**src/rtl/priority_index_fifo.sv**
```systemverilog
`default_nettype none
// ============================================================================
// Module      : priority_index_fifo
// Description : Converts one-hot MSB/LSB outputs of a priority encoder into
//               binary indices plus span (left - right) and buffers the
//               results in a small show-ahead FIFO with valid/ready output.
//               Upstream has no backpressure: results arriving at a full
//               FIFO (with no pop in the same cycle) are dropped and counted.
// Ports       : clk_i, srst_i (sync, active-high)
//               data_left_i/data_right_i/data_val_i  - encoder results in
//               idx_left_o/idx_right_o/span_o/zero_o - FIFO head fields
//               data_val_o/data_ready_i              - output handshake
//               drop_cnt_o (saturating), overflow_o (sticky)
//               onehot_err_o                         - optional, see below
// Options     : `define PRIORITY_INDEX_ONEHOT_CHECK_EN adds onehot_err_o and
//               stores a per-entry "illegal input" flag.
// Revision    : 1.0 - initial release
// ============================================================================
module priority_index_fifo #(
   parameter int WIDTH      = 16,
   parameter int FIFO_DEPTH = 4,
   parameter int CNT_W      = 8,
   localparam int c_ptr_w   = $clog2(WIDTH)
) (
   input  logic               clk_i,
   input  logic               srst_i,
   input  logic [WIDTH-1:0]   data_left_i,
   input  logic [WIDTH-1:0]   data_right_i,
   input  logic               data_val_i,
   output logic [c_ptr_w-1:0] idx_left_o,
   output logic [c_ptr_w-1:0] idx_right_o,
   output logic [c_ptr_w-1:0] span_o,
   output logic               zero_o,
`ifdef PRIORITY_INDEX_ONEHOT_CHECK_EN
   output logic               onehot_err_o,
`endif
   output logic               data_val_o,
   input  logic               data_ready_i,
   output logic [CNT_W-1:0]   drop_cnt_o,
   output logic               overflow_o
);

   localparam int c_ptr_d = $clog2(FIFO_DEPTH);
   localparam int c_occ_w = c_ptr_d + 1;

   typedef struct packed {
      logic [c_ptr_w-1:0] idx_l;
      logic [c_ptr_w-1:0] idx_r;
      logic [c_ptr_w-1:0] span;
      logic               zero;
`ifdef PRIORITY_INDEX_ONEHOT_CHECK_EN
      logic               err;
`endif
   } entry_t;

   // OR of the indices of all set bits; exact index for one-hot input.
   function automatic logic [c_ptr_w-1:0] f_encode(input logic [WIDTH-1:0] v);
      logic [c_ptr_w-1:0] idx;
      idx = '0;
      for (int i = 0; i < WIDTH; i++) begin
         if (v[i]) idx = idx | c_ptr_w'(i);
      end
      return idx;
   endfunction

   // ------------------------------------------------------------------------
   // Stage 1: encode
   // ------------------------------------------------------------------------
   entry_t w_s1_next;
   entry_t r_s1;
   logic   r_s1_val;

   always_comb begin
      w_s1_next       = '0;
      w_s1_next.idx_l = f_encode(data_left_i);
      w_s1_next.idx_r = f_encode(data_right_i);
      w_s1_next.span  = w_s1_next.idx_l - w_s1_next.idx_r;
      w_s1_next.zero  = (data_left_i == '0) && (data_right_i == '0);
`ifdef PRIORITY_INDEX_ONEHOT_CHECK_EN
      // Multi-hot on either side, only one side zero, or inverted order.
      w_s1_next.err   = ((data_left_i  & (data_left_i  - 1'b1)) != '0) ||
                        ((data_right_i & (data_right_i - 1'b1)) != '0) ||
                        ((data_left_i == '0) != (data_right_i == '0))  ||
                        (w_s1_next.idx_l < w_s1_next.idx_r);
`endif
   end

   always_ff @(posedge clk_i) begin
      if (srst_i) begin
         r_s1_val <= 1'b0;
         r_s1     <= '0;
      end else begin
         r_s1_val <= data_val_i;
         if (data_val_i) r_s1 <= w_s1_next;
      end
   end

   // ------------------------------------------------------------------------
   // Stage 2: result FIFO
   // ------------------------------------------------------------------------
   entry_t             r_mem [FIFO_DEPTH];
   logic [c_ptr_d-1:0] r_wr_ptr;
   logic [c_ptr_d-1:0] r_rd_ptr;
   logic [c_occ_w-1:0] r_count;
   logic [CNT_W-1:0]   r_drop_cnt;
   logic               r_overflow;

   logic w_empty;
   logic w_full;
   logic w_pop;
   logic w_push;
   logic w_drop;

   assign w_empty = (r_count == '0);
   assign w_full  = (r_count == c_occ_w'(FIFO_DEPTH));
   assign w_pop   = !w_empty && data_ready_i;
   // A pop on the same edge frees a slot, so a full FIFO still accepts.
   assign w_push  = r_s1_val && (!w_full || w_pop);
   assign w_drop  = r_s1_val && w_full && !w_pop;

   // Storage needs no reset: the head is masked whenever the FIFO is empty.
   always_ff @(posedge clk_i) begin
      if (w_push) r_mem[r_wr_ptr] <= r_s1;
   end

   always_ff @(posedge clk_i) begin
      if (srst_i) begin
         r_wr_ptr   <= '0;
         r_rd_ptr   <= '0;
         r_count    <= '0;
         r_drop_cnt <= '0;
         r_overflow <= 1'b0;
      end else begin
         if (w_push) r_wr_ptr <= r_wr_ptr + 1'b1;
         if (w_pop)  r_rd_ptr <= r_rd_ptr + 1'b1;
         case ({w_push, w_pop})
            2'b10:   r_count <= r_count + 1'b1;
            2'b01:   r_count <= r_count - 1'b1;
            default: r_count <= r_count;
         endcase
         if (w_drop) begin
            r_overflow <= 1'b1;
            if (r_drop_cnt != '1) r_drop_cnt <= r_drop_cnt + 1'b1;
         end
      end
   end

   // ------------------------------------------------------------------------
   // Outputs: show-ahead head, zeroed while empty
   // ------------------------------------------------------------------------
   entry_t w_head;

   assign w_head       = w_empty ? '0 : r_mem[r_rd_ptr];
   assign data_val_o   = !w_empty;
   assign idx_left_o   = w_head.idx_l;
   assign idx_right_o  = w_head.idx_r;
   assign span_o       = w_head.span;
   assign zero_o       = w_head.zero;
`ifdef PRIORITY_INDEX_ONEHOT_CHECK_EN
   assign onehot_err_o = w_head.err;
`endif
   assign drop_cnt_o   = r_drop_cnt;
   assign overflow_o   = r_overflow;

endmodule
`default_nettype wire

```
**config.mk**
```make
export PLATFORM = asap7
export DESIGN_NAME = priority_index_fifo
export DESIGN_NICKNAME = d
export VERILOG_FILES = /design/src/rtl/priority_index_fifo.sv
export SDC_FILE = /design/constraint.sdc
export NUM_CORES = 1
export LEC_CHECK = 0
export BUFFER_PORTS_ARGS = -buffer_cell BUFx2_ASAP7_75t_R
export CORE_UTILIZATION = 35
export CORNER = TC
export DETAILED_ROUTE_END_ITERATION = 10
export SYNTH_ARGS = -nofsm -noshare
export SYNTH_HDL_FRONTEND = slang
export SYNTH_SLANG_ARGS = --single-unit
```
**constraint.sdc**
```tcl
# times in ps, capacitances in fF
create_clock -name clk_i -period 565 [get_ports clk_i]
set_input_delay 113 -clock clk_i [delete_from_list [all_inputs] [get_ports clk_i]]
set_output_delay 113 -clock clk_i [all_outputs]
set_load 5 [all_outputs]
```
### After elaboration in Yosys (flattened, before gate mapping)

Memory sizes are Yosys's and may differ from the RTL's. A register that Yosys moved wholly into a read port is not among the register bits.
Index checks and enable logic that the tools add are counted.

| operators by class | value |
|---|---|
| add/subtract/negate cells | 6 |
| equality and inequality tests | 4 |
| multiplexer cells | 36 |
| reductions and logical operators | 14 |

Operator list:

| kind | number |
|---|---|
| 4-bit 2-to-1 mux | 16 |
| 16-bit logical NOT | 2 |
| 3-bit 2-to-1 mux | 8 |
| 13-bit 2-to-1 mux | 1 |
| 2-bit 2-to-1 mux | 6 |
| 8-bit by 1-bit adder with 8-bit output (second input constant) | 1 |
| 8-bit inequality test (second input constant) | 1 |
| 3-bit case mux with 2 select lines | 1 |
| 1-bit logical AND | 5 |
| 2-bit by 1-bit adder with 2-bit output (second input constant) | 2 |
| 1-bit 2-to-1 mux | 4 |
| 4-bit subtractor | 1 |
| 3-bit by 1-bit adder with 3-bit output (second input constant) | 1 |
| 3-bit equality test (second input constant) | 1 |
| 1-bit logical NOT | 3 |
| 3-bit logical NOT | 1 |
| 3-bit by 1-bit subtractor with 3-bit output (second input constant) | 1 |
| 2-bit by 1-bit equality test with 1-bit output (second input constant) | 1 |
| 2-bit equality test (second input constant) | 1 |
| 2-bit AND reduction | 1 |
| 2-bit nonzero test | 1 |
| 1-bit logical OR | 1 |

| storage, ports and cells | value |
|---|---|
| register bits | 30 |
| bits in writable memories | 52 |
| word-level logic and storage cells | 71 |
| memories kept | 1 |

Memory list:

| name | depth | bits a word | rd ports | clocked after Yosys merged registers in | wr ports | RTL line | text |
|---|---|---|---|---|---|---|---|
| r_mem | 4 | 13 | 1 | 1 | 1 | 101 | `entry_t r_mem [FIFO_DEPTH];` |

### Depth between registers and ports, before layout

Gate-level depths: netlist of run 1.

| logic depth | value |
|---|---|
| word-level depth | 16 |
| depth in mapped cells | 7 |
| gate-level depth less buffers | 6 |

### Least setup slack after synthesis of run 1

Ideal clock, no wire load.

| timing | value |
|---|---|
| kind | flip-flop to output port |
| start | register r_count[0] |
| end | output idx_left_o[0] |
| arrival time | 215.5 ps |
| path slack | 236.5 ps |
| stages on the path, launching flop included | 7 |
| path buffers | 3 |
| path through | DFFHQNx1 > BUFx4f > NAND2x2 > OR2x2 > BUFx2 > BUFx2 > OA21x2 |

| between the ends | value |
|---|---|
| cells in the longest elaborated chain, start to end | 2 |

RTL lines:

| what | RTL line | text |
|---|---|---|
| from (decl) | 104 | `logic [c_occ_w-1:0] r_count;` |
| from (signal assigned) | 137 | `2'b10: r_count <= r_count + 1'b1;` |
| from (signal assigned) | 138 | `2'b01: r_count <= r_count - 1'b1;` |
| from (signal assigned) | 139 | `default: r_count <= r_count;` |
| 3-bit logical NOT | 114 | `assign w_empty = (r_count == '0);` |
| 13-bit 2-to-1 mux | 153 | `assign w_head = w_empty ? '0 : r_mem[r_rd_ptr];` |
| to (decl) | 30 | `output logic [c_ptr_w-1:0] idx_left_o,` |

Every way passes these cells.

==> impl_metrics.py, run 1 <==
metrics = {
    "status": {
        "status": "finished, final reports clean",
    },
    "floorplanning": {
        "start_util_pct": 35.72,
        "num_io_pins": 59,
        "die_w_microns": 15.15,
        "design.core.area_sq_um": 169.4,
        "dieArea_sq_um": 229.4,
        "num_rows": 48,
        "die_h_microns": 15.15,
    },
    "synth": {
        "syn-num-nets": 505,
        "synth_seq_cells": 84,
        "seq_area_frac_synth_pct": 40.49,
        "synthCells": 468,
        "yosysWarnings": 1,
        "syn_avg_cell_area_sq_um": 0.1293,
        "synth_area_sq_um": 60.49,
        "synth.distinct_cells": 32,
    },
    "cts": {
        "cts_sinks": 84,
        "cts_tree": "built",
        "cts_max_level": 3,
        "clkLatencyLatePin_ps": 64,
        "postCtsSetupRepairBufs": 0,
        "cts-root-buf": "BUFx4",
        "cts_buffers": 9,
        "post_cts_resized": 0,
        "path_clk_slew_ps": 25,
        "holdBufCountCts": 0,
        "clock_tree.buffer_depth": 2,
    },
    "job": {
        "drv_cap": 0,
    },
    "setup_path": {
        "path_buf_inv": 1,
        "crit_arrival_ps": 349,
        "path_class": "reg2out",
        "path_delay_family": "flip-flops",
        "crit_chain": "OA211x2 -> OA21x2 -> BUFx2",
        "required_ps": 452,
        "end_kind": "output pin",
        "cpMaxStageDelayCell": "DFFHQNx2",
        "start_kind": "flip-flop",
        "slowest_delay_ps": 141,
        "crit_fanout": 52,
    },
    "timing": {
        "rsz0062_at_grt": "false",
        "skew_ps": 4.383,
        "worst_pin_slew_ps": 226.4,
        "slew_headroom_pct": 29.24,
        "whs_ps": 52.38,
        "fin_crit_ps": 462.0,
        "finalCritPeriodShare_pct": 81.78,
        "hold_viol_final": 0,
        "drv_slew": 0,
        "finalSetupViolCount": 0,
        "fin_setup_tns_ps": 0,
        "fmax_mhz": 2164,
    },
    "global_route": {
        "grt_pass1_vias": 3845,
        "grt_use_total_pct": 6.102,
        "grt_first_pass_wirelength_microns": 1805,
        "gr-total-overflow": 0,
        "grt_max_degree": 53,
    },
    "placed_design": {
        "io_buffers": 58,
        "place_congestion": 0.5212,
        "hpwl_microns": 808.9,
    },
    "hold_path": {
        "hold_class": "reg2reg",
    },
    "cells_and_area": {
        "final_cell_mix": "DFFHQNx1 (83), BUFx2 (62), NAND2x1 (58)",
        "final_net_count": 547,
        "final_common_cell": "DFFHQNx1",
        "drive_gt1_share_pct": 38.06,
        "diodes": 0,
        "area_delta_synth_final_pct": 10.99,
    },
    "route": {
        "avgRoutedWirePerCell_microns": 1.789,
        "wl_m4_microns": 82,
        "wl_m3_microns": 493,
        "drtAntennaViolNets": 0,
        "m2_length_microns": 492,
        "dr.pass1.iters": 2,
        "drt-total-wl_microns": 1093,
        "drc": 0,
        "viasPerCell": 6.488,
        "via_count": 3964,
        "drtIter0Drc": 71,
    },
    "power": {
        "p_per_area_nw_per_um2": 6702,
        "p_leak_nw": 57.51,
        "ir_drop_mv": 1.476,
    },
}
[metrics by stage]
stage	utilization [%]	worst slack (ps)	cells	power, mW	instance area (sq um)
after floorplan	-	236.5	468	0.3337	60.49
after global placement	38.62	180.1	595	0.3474	65.41
after detailed placement	38.62	176.9	595	0.3489	65.41
after CTS	39.64	103.2	611	0.4534	67.14
after global routing	39.64	88.69	611	0.4659	67.14
final	39.64	103.0	611	0.4500	67.14
[path summary, 6_finish.rpt]
path	depth (start not counted)	end	start	slack, ps
setup / recovery	3	idx_right_o[2]	flip-flop	103
hold / removal	1	r_mem[2][0]$_DFFE_PP_	r_mem[2][0]$_DFFE_PP_	52
setup reg to reg	4	r_mem[1][11]$_DFFE_PP_	r_wr_ptr[1]$_SDFFE_PP0P_	194
hold reg to reg	1	r_mem[2][0]$_DFFE_PP_	r_mem[2][0]$_DFFE_PP_	52
[where the power goes]
group	switching (mW)	total (mW)	internal [mW]	leakage [nW]
combinational	0.0412	0.0945	0.0533	36.5
sequential	0.0233	0.246	0.223	18.9
clock	0.0561	0.110	0.0535	2.10
[cell families (layout without fill, tap and decap cells)]
| family | after synthesis | in the layout | share of synthesized area [%] |
|---|---|---|---|
| AO/OA/AOI/OAI | 130 | 130 | 24.49 |
| XOR/XNOR | 7 | 7 | 1.904 |
| adder cells (fa/ha/maj) | 1 | 1 | 0.3374 |
| buffers and inverters | 80 | 127 | 7.423 |
| flip-flops | 84 | 84 | 40.49 |
| AND/OR/NAND/NOR | 166 | 166 | 25.36 |
[cell usage after synthesis]
master,instances,area (sq um)
AND2x2,20,1.750
AND3x1,24,2.100
AND3x2,2,0.2041
AND4x1,3,0.3062
AO211x2,2,0.4666
AO21x1,7,0.6124
AO32x1,1,0.1166
AOI21x1,38,4.432
AOI221x1,1,0.2041
AOI22x1,1,0.1458
BUFx2,22,1.604
BUFx3,4,0.3499
BUFx4f,1,0.1166
BUFx6f,1,0.1458
DFFHQNx1,84,24.49
FAx1,1,0.2041
INVx1,52,2.274
NAND2x1,58,5.074
NAND2x2,2,0.2916
NOR2x1,11,0.9623
NOR3x1,3,0.4811
OA211x2,41,4.782
OA21x2,34,3.470
OAI21x1,5,0.5832
OR2x2,11,0.9623
OR3x1,8,0.6998
OR3x2,3,0.3062
OR4x1,17,1.735
OR5x1,4,0.4666
XNOR2x1,2,0.3499
XNOR2x2,4,0.6415
XOR2x2,1,0.1604
[layout make-up]
| cell class | instances | area, sq um |
|---|---|---|
| Clock buffer | 16 | 1.735 |
| Timing Repair Buffer | 59 | 4.316 |
| Multi-Input combinational cell | 304 | 31.51 |
| Inverter | 52 | 2.274 |
| Sequential cell | 84 | 24.51 |
| Fill cell | 822 | 102.2 |
| Tap cell | 96 | 2.799 |
[worst reg2reg max path: stages (launching register included)]
cell	delay, ps
DFFHQNx1	103
INVx1	81
OR3x1	112
NAND2x1	38
OA21x2	26
[metal layers]
| metal | track usage (%) | vias up | share of wire [%] |
|---|---|---|---|
| M7 | 0 | - | 0 |
| M1 | - | 1677 | - |
| M4 | 2.622 | 24 | 7.5 |
| M6 | 0 | 0 | 0 |
| M3 | 11.20 | 158 | 45 |
| M5 | 1.993 | 0 | 2.2 |
| M2 | 14.14 | 2105 | 45 |
[flip-flops by register name (all words and copies together), names as in the netlist, named ones only]
signal / cells
r_mem: 52
r_s1: 13
drop_cnt_o: 8
r_count: 3
r_rd_ptr: 2
r_wr_ptr: 2
overflow_o: 1
r_s1_val: 1
No activity file was read; power rests on OpenSTA's default activity.
==> run 2: changes to the inputs <==
clock period = 460 ps   (was 565 ps; I/O delays follow)
==> impl_metrics.py, run 2 (synthesized netlist as in run 1, its figures left out) <==
metrics = {
    "status": {
        "status": "finished, final reports clean",
    },
    "setup_path": {
        "start_kind": "flip-flop",
        "crit_arrival_ps": 295,
        "path_class": "reg2out",
        "required_ps": 368,
        "end_kind": "output pin",
        "crit_fanout": 14,
    },
    "global_route": {
        "grt_max_degree": 53,
        "grt_use_total_pct": 6.075,
        "grt_pass1_vias": 3876,
        "grt_first_pass_wirelength_microns": 1793,
        "gr-total-overflow": 0,
    },
    "timing": {
        "drv_slew": 0,
        "worst_pin_slew_ps": 156.4,
        "finalSetupViolCount": 0,
        "skew_ps": 4.435,
        "fin_crit_ps": 386.7,
        "fmax_mhz": 2586,
        "finalCritPeriodShare_pct": 84.07,
        "hold_viol_final": 0,
        "worst_slack_ps": 73.26,
        "slew_headroom_pct": 51.13,
        "fin_setup_tns_ps": 0,
        "rsz0062_at_grt": "false",
    },
    "cells_and_area": {
        "seqCellArea_sq_um": 24.51,
        "diodes": 0,
        "final_common_cell": "DFFHQNx1",
        "final_cell_mix": "DFFHQNx1 (83), BUFx2 (60), NAND2x1 (58)",
        "multi_input_area_sq_um": 31.51,
        "fillers": 851,
        "drive_gt1_share_pct": 38.54,
        "area_delta_synth_final_pct": 11.35,
        "regMostFlops": "r_mem",
        "final_cell_area_sq_um": 67.36,
        "final_net_count": 551,
        "largest_reg_flops": 52,
    },
    "floorplanning": {
        "die_h_microns": 15.15,
        "design.core.area_sq_um": 169.4,
        "dieArea_sq_um": 229.4,
        "die_w_microns": 15.15,
        "start_util_pct": 35.72,
        "num_rows": 48,
        "num_io_pins": 59,
    },
    "job": {
        "drv_cap": 0,
    },
    "route": {
        "via_count": 3983,
        "drt-total-wl_microns": 1104,
        "drtIter0Drc": 83,
        "avgRoutedWirePerCell_microns": 1.795,
        "drc": 0,
        "dr.pass1.iters": 4,
        "drtAntennaViolNets": 0,
        "viasPerCell": 6.476,
    },
    "cts": {
        "clkLatencyLatePin_ps": 65,
        "path_clk_slew_ps": 24,
        "cts_buffers": 9,
        "cts-root-buf": "BUFx4",
        "cts_tree": "built",
        "cts_max_level": 3,
        "post_cts_resized": 0,
        "cts_sinks": 84,
        "postCtsSetupRepairBufs": 0,
        "clock_tree.buffer_depth": 2,
        "holdBufCountCts": 0,
    },
    "placed_design": {
        "place_congestion": 0.5236,
        "hpwl_microns": 809.8,
        "placed_area_sq_um": 65.81,
        "dp_slack_ps": 93.84,
        "io_buffers": 58,
    },
    "hold_path": {
        "hold_class": "in2reg",
    },
    "power": {
        "p_leak_nw": 58.06,
        "p_per_area_nw_per_um2": 8046,
        "ir_drop_mv": 1.944,
    },
}
## run 2: changes by cell type in the layout (fill, tap and decap cells not counted)
cell,previous run,this run
BUFx10,2,0
BUFx3,1,4
INVx3,0,2
INVx5,0,1
BUFx4f,1,2
BUFx6f,0,1
BUFx2,62,60
## run 2: path summary, 6_finish.rpt
| path | start | endpoint | slack (ps) | cells past startpoint |
|---|---|---|---|---|
| worst max register to register | r_s1_val$_SDFF_PP0_ | r_mem[2][10]$_DFFE_PP_ | 120 | 4 |
| worst min-delay path | data_val_i | r_s1[1]$_SDFFE_PP0P_ | 46 | 2 |
| worst max-delay path | flip-flop | idx_right_o[2] | 73 | 5 |
| worst min register to register | r_mem[2][3]$_DFFE_PP_ | r_mem[2][3]$_DFFE_PP_ | 53 | 1 |
## run 2: area by class of cell
cell class / instances / area share (%)
inverters: 52 / 3.377
clock inverters: 3 / 0.3680
clock buffers: 13 / 1.926
well taps: 96 / 4.156
repair buffers: 63 / 7.013
flip-flops and latches: 84 / 36.39
multi-input cells: 304 / 46.77
## run 2: worst max-delay path, stage by stage, from the launching register on
cell and delay (ps):
DFFHQNx1 53, BUFx3 28, INVx1 38, OA211x2 55
OA21x2 24, BUFx2 27
## run 2: power breakdown
group | leakage (nW) | switching [mW] | internal [mW]
clock network | 1.76 | 0.0733 | 0.0505
registers | 18.9 | 0.0278 | 0.273
logic | 37.4 | 0.0512 | 0.0658
total | 58.1 | 0.152 | 0.390
## run 2: through the flow
| step | instances | total power [mW] | hold slack, ps | utilization [%] |
|---|---|---|---|---|
| floorplan | 468 | 0.4098 | 51.53 | - |
| global placement | 599 | 0.4267 | 53.60 | 38.86 |
| detailed placement | 599 | 0.4286 | 53.50 | 38.86 |
| CTS | 615 | 0.5459 | 44.03 | 39.77 |
| global route | 615 | 0.5605 | 40.44 | 39.77 |
| finish | 615 | 0.5420 | 45.81 | 39.77 |
## run 2: per-layer routing
metal	routed length, microns	vias to the layer above	global-route usage [%]
M1	-	1685	-
M2	484	2145	13.30
M3	504	133	11.46
M4	98	20	3.709
M5	16	0	1.293
M6	0	0	0
M7	0	-	0
==> run 3: changes to the inputs <==
ABC_AREA = 1   (was default)
clock period = 320 ps   (was 460 ps; I/O delays follow)
==> impl_metrics.py, run 3 <==
metrics = {
    "floorplanning": {
        "design.core.area_sq_um": 169.4,
        "start_util_pct": 35.56,
        "num_rows": 48,
        "dieArea_sq_um": 228.6,
        "die_h_microns": 15.12,
        "die_w_microns": 15.12,
        "num_io_pins": 59,
    },
    "timing": {
        "drv_slew": 0,
        "hold_viol_final": 0,
        "worst_slack_ps": -2.803,
        "fin_crit_ps": 322.8,
        "finalSetupViolCount": 10,
        "skew_ps": 4.383,
        "fmax_mhz": 3098,
        "slew_headroom_pct": 62.24,
        "finalCritPeriodShare_pct": 100.9,
        "whs_ps": 23.52,
        "worst_pin_slew_ps": 120.8,
        "rsz0062_at_grt": "true",
        "fin_setup_tns_ps": -16.63,
    },
    "cts": {
        "cts_buffers": 9,
        "cts-root-buf": "BUFx4",
        "clock_tree.buffer_depth": 2,
        "holdBufCountCts": 0,
        "cts_max_level": 3,
        "clkLatencyLatePin_ps": 64,
        "cts_tree": "built",
        "path_clk_slew_ps": 27,
        "cts_sinks": 84,
    },
    "status": {
        "violations": "setup timing",
        "status": "finished with violations",
    },
    "cells_and_area": {
        "final_cell_area_sq_um": 68.85,
        "instances_no_fill": 641,
        "final_net_count": 577,
        "drive_gt1_share_pct": 27.34,
        "diodes": 0,
        "seqCellArea_sq_um": 24.49,
        "post-route-util_pct": 40.65,
        "largest_reg_flops": 52,
        "final_cell_mix": "AO21x1 (100), NOR2x1 (90), DFFHQNx1 (84)",
        "area_delta_synth_final_pct": 14.31,
        "multi_input_area_sq_um": 31.33,
        "final_common_cell": "AO21x1",
        "fillers": 842,
        "regMostFlops": "r_mem",
    },
    "setup_path": {
        "end_kind": "output pin",
        "start_kind": "flip-flop",
        "crit_chain": "INVx2 -> BUFx6f -> AO21x1 -> AO21x1 -> AOI21x1 -> BUFx3",
        "required_ps": 256,
        "path_buf_inv": 3,
        "crit_fanout": 7,
        "path_class": "reg2out",
        "path_delay_family": "buffers and inverters",
        "cp_common_cell": "AO21x1",
        "crit_arrival_ps": 259,
        "slowest_delay_ps": 64,
        "cpMaxStageDelayCell": "DFFHQNx1",
    },
    "route": {
        "maxUsedRoutingLayer": "M5",
        "drtAntennaViolNets": 0,
        "wl_m3_microns": 512,
        "dr.pass1.iters": 3,
        "drc": 0,
        "viasPerCell": 6.136,
        "via_count": 3933,
        "avgRoutedWirePerCell_microns": 1.716,
        "drt-total-wl_microns": 1100,
        "drtIter0Drc": 72,
        "m2_length_microns": 473,
        "wl_m4_microns": 80,
    },
    "synth": {
        "synth-async-reset-ratio_pct": 0,
        "synth_area_sq_um": 60.23,
        "seq_area_frac_synth_pct": 40.67,
        "ys.flop_type": "DFFHQNx1",
        "synth_common_cells": "AO21x1 (100), NOR2x1 (90), DFFHQNx1 (84)",
        "synthCells": 480,
        "yosysTopAreaCell": "DFFHQNx1",
        "syn_avg_cell_area_sq_um": 0.1255,
        "yosysWarnings": 1,
        "post-synth-top-count-cell": "AO21x1",
        "synth_top_cell_area_share_pct": 40.67,
        "netlist_top_cells_area": "DFFHQNx1 (41%), AO21x1 (15%), NOR2x1 (13%)",
        "syn-num-nets": 517,
        "synth_seq_cells": 84,
        "synth.distinct_cells": 28,
    },
    "placed_design": {
        "hpwl_microns": 787.2,
        "placed_area_sq_um": 65.76,
        "dp_slack_ps": 34.72,
        "io_buffers": 58,
        "placedCellCount": 620,
        "place_congestion": 0.5272,
    },
    "global_route": {
        "grt_use_total_pct": 6.117,
        "grt_first_pass_wirelength_microns": 1818,
        "gr-total-overflow": 0,
        "grt_pass1_vias": 3939,
        "grt_max_degree": 28,
    },
    "power": {
        "ir_drop_mv": 3.474,
        "p_leak_nw": 59.74,
        "p_per_area_nw_per_um2": 13840,
        "power_mw": 0.9530,
    },
    "job": {
        "drv_cap": 0,
    },
    "hold_path": {
        "hold_class": "in2reg",
    },
}
## run 3: changes by cell type after synthesis, sizes merged, moves of 11 or more
| cell | previous run | this run |
|---|---|---|
| AO21 | 7 | 114 |
| NOR2 | 11 | 92 |
| OA211 | 41 | 0 |
| NAND2 | 60 | 33 |
| OR4 | 17 | 0 |
| AOI21 | 38 | 25 |
| OA21 | 34 | 22 |
| AND3 | 26 | 15 |
## run 3: per-layer routing
metal / global-route usage, % / up-vias
M3: 11.70 / 154
M5: 2.254 / 0
M6: 0 / 0
M4: 2.010 / 32
M1: - / 1687
M2: 13.90 / 2060
M7: 0 / -
## run 3: worst register-to-register path: stages, from the launching register on
cell      delay (ps)
DFFHQNx1          65
NAND2x2           21
BUFx3             23
INVx3             10
AOI21x1           32
NAND2x2           27
NOR2x2            59
NOR2x1            33
AO21x2            29
## run 3: cell type report
type	instances	area share [%]
multi-input combinational	331	45.51
sequential	84	35.58
timing repair buffer	72	8.810
tap	96	4.066
clock buffer	13	2.880
inverter	42	2.774
clock inverter	3	0.3812
## run 3: power breakdown
| part | internal, mW | switching (mW) |
|---|---|---|
| Sequential | 0.397 | 0.0369 |
| Clock | 0.126 | 0.111 |
| Combinational | 0.139 | 0.144 |
| Total | 0.662 | 0.291 |
## run 3: path summary, 6_finish.rpt
kind	from	to	slack, ps	cells after the start
worst max-delay path	flip-flop	idx_left_o[0]	-3	6
worst min-delay path	srst_i	drop_cnt_o[3]$_SDFFE_PP0P_	24	2
worst max register to register	r_count[1]$_SDFFE_PP0P_	r_mem[3][6]$_DFFE_PP_	21	8
worst min register to register	drop_cnt_o[2]$_SDFFE_PP0P_	drop_cnt_o[2]$_SDFFE_PP0P_	57	1
## run 3: kinds of logic (layout without fill, tap and decap cells)
family,after synthesis,in the layout,synth area share (%)
simple gates,159,159,23.89
buf+inv,65,130,7.311
fa+ha+maj,1,1,0.3389
flops,84,84,40.67
xor+xnor,4,4,1.065
compound gates,167,167,26.72
## run 3: repair_timing
action	in CTS	in global routing
setup buffers	3	0
pin swaps	1	2
endpoints found under the setup margin	14	14
cloned	2	0
gates resized for setup	23	3
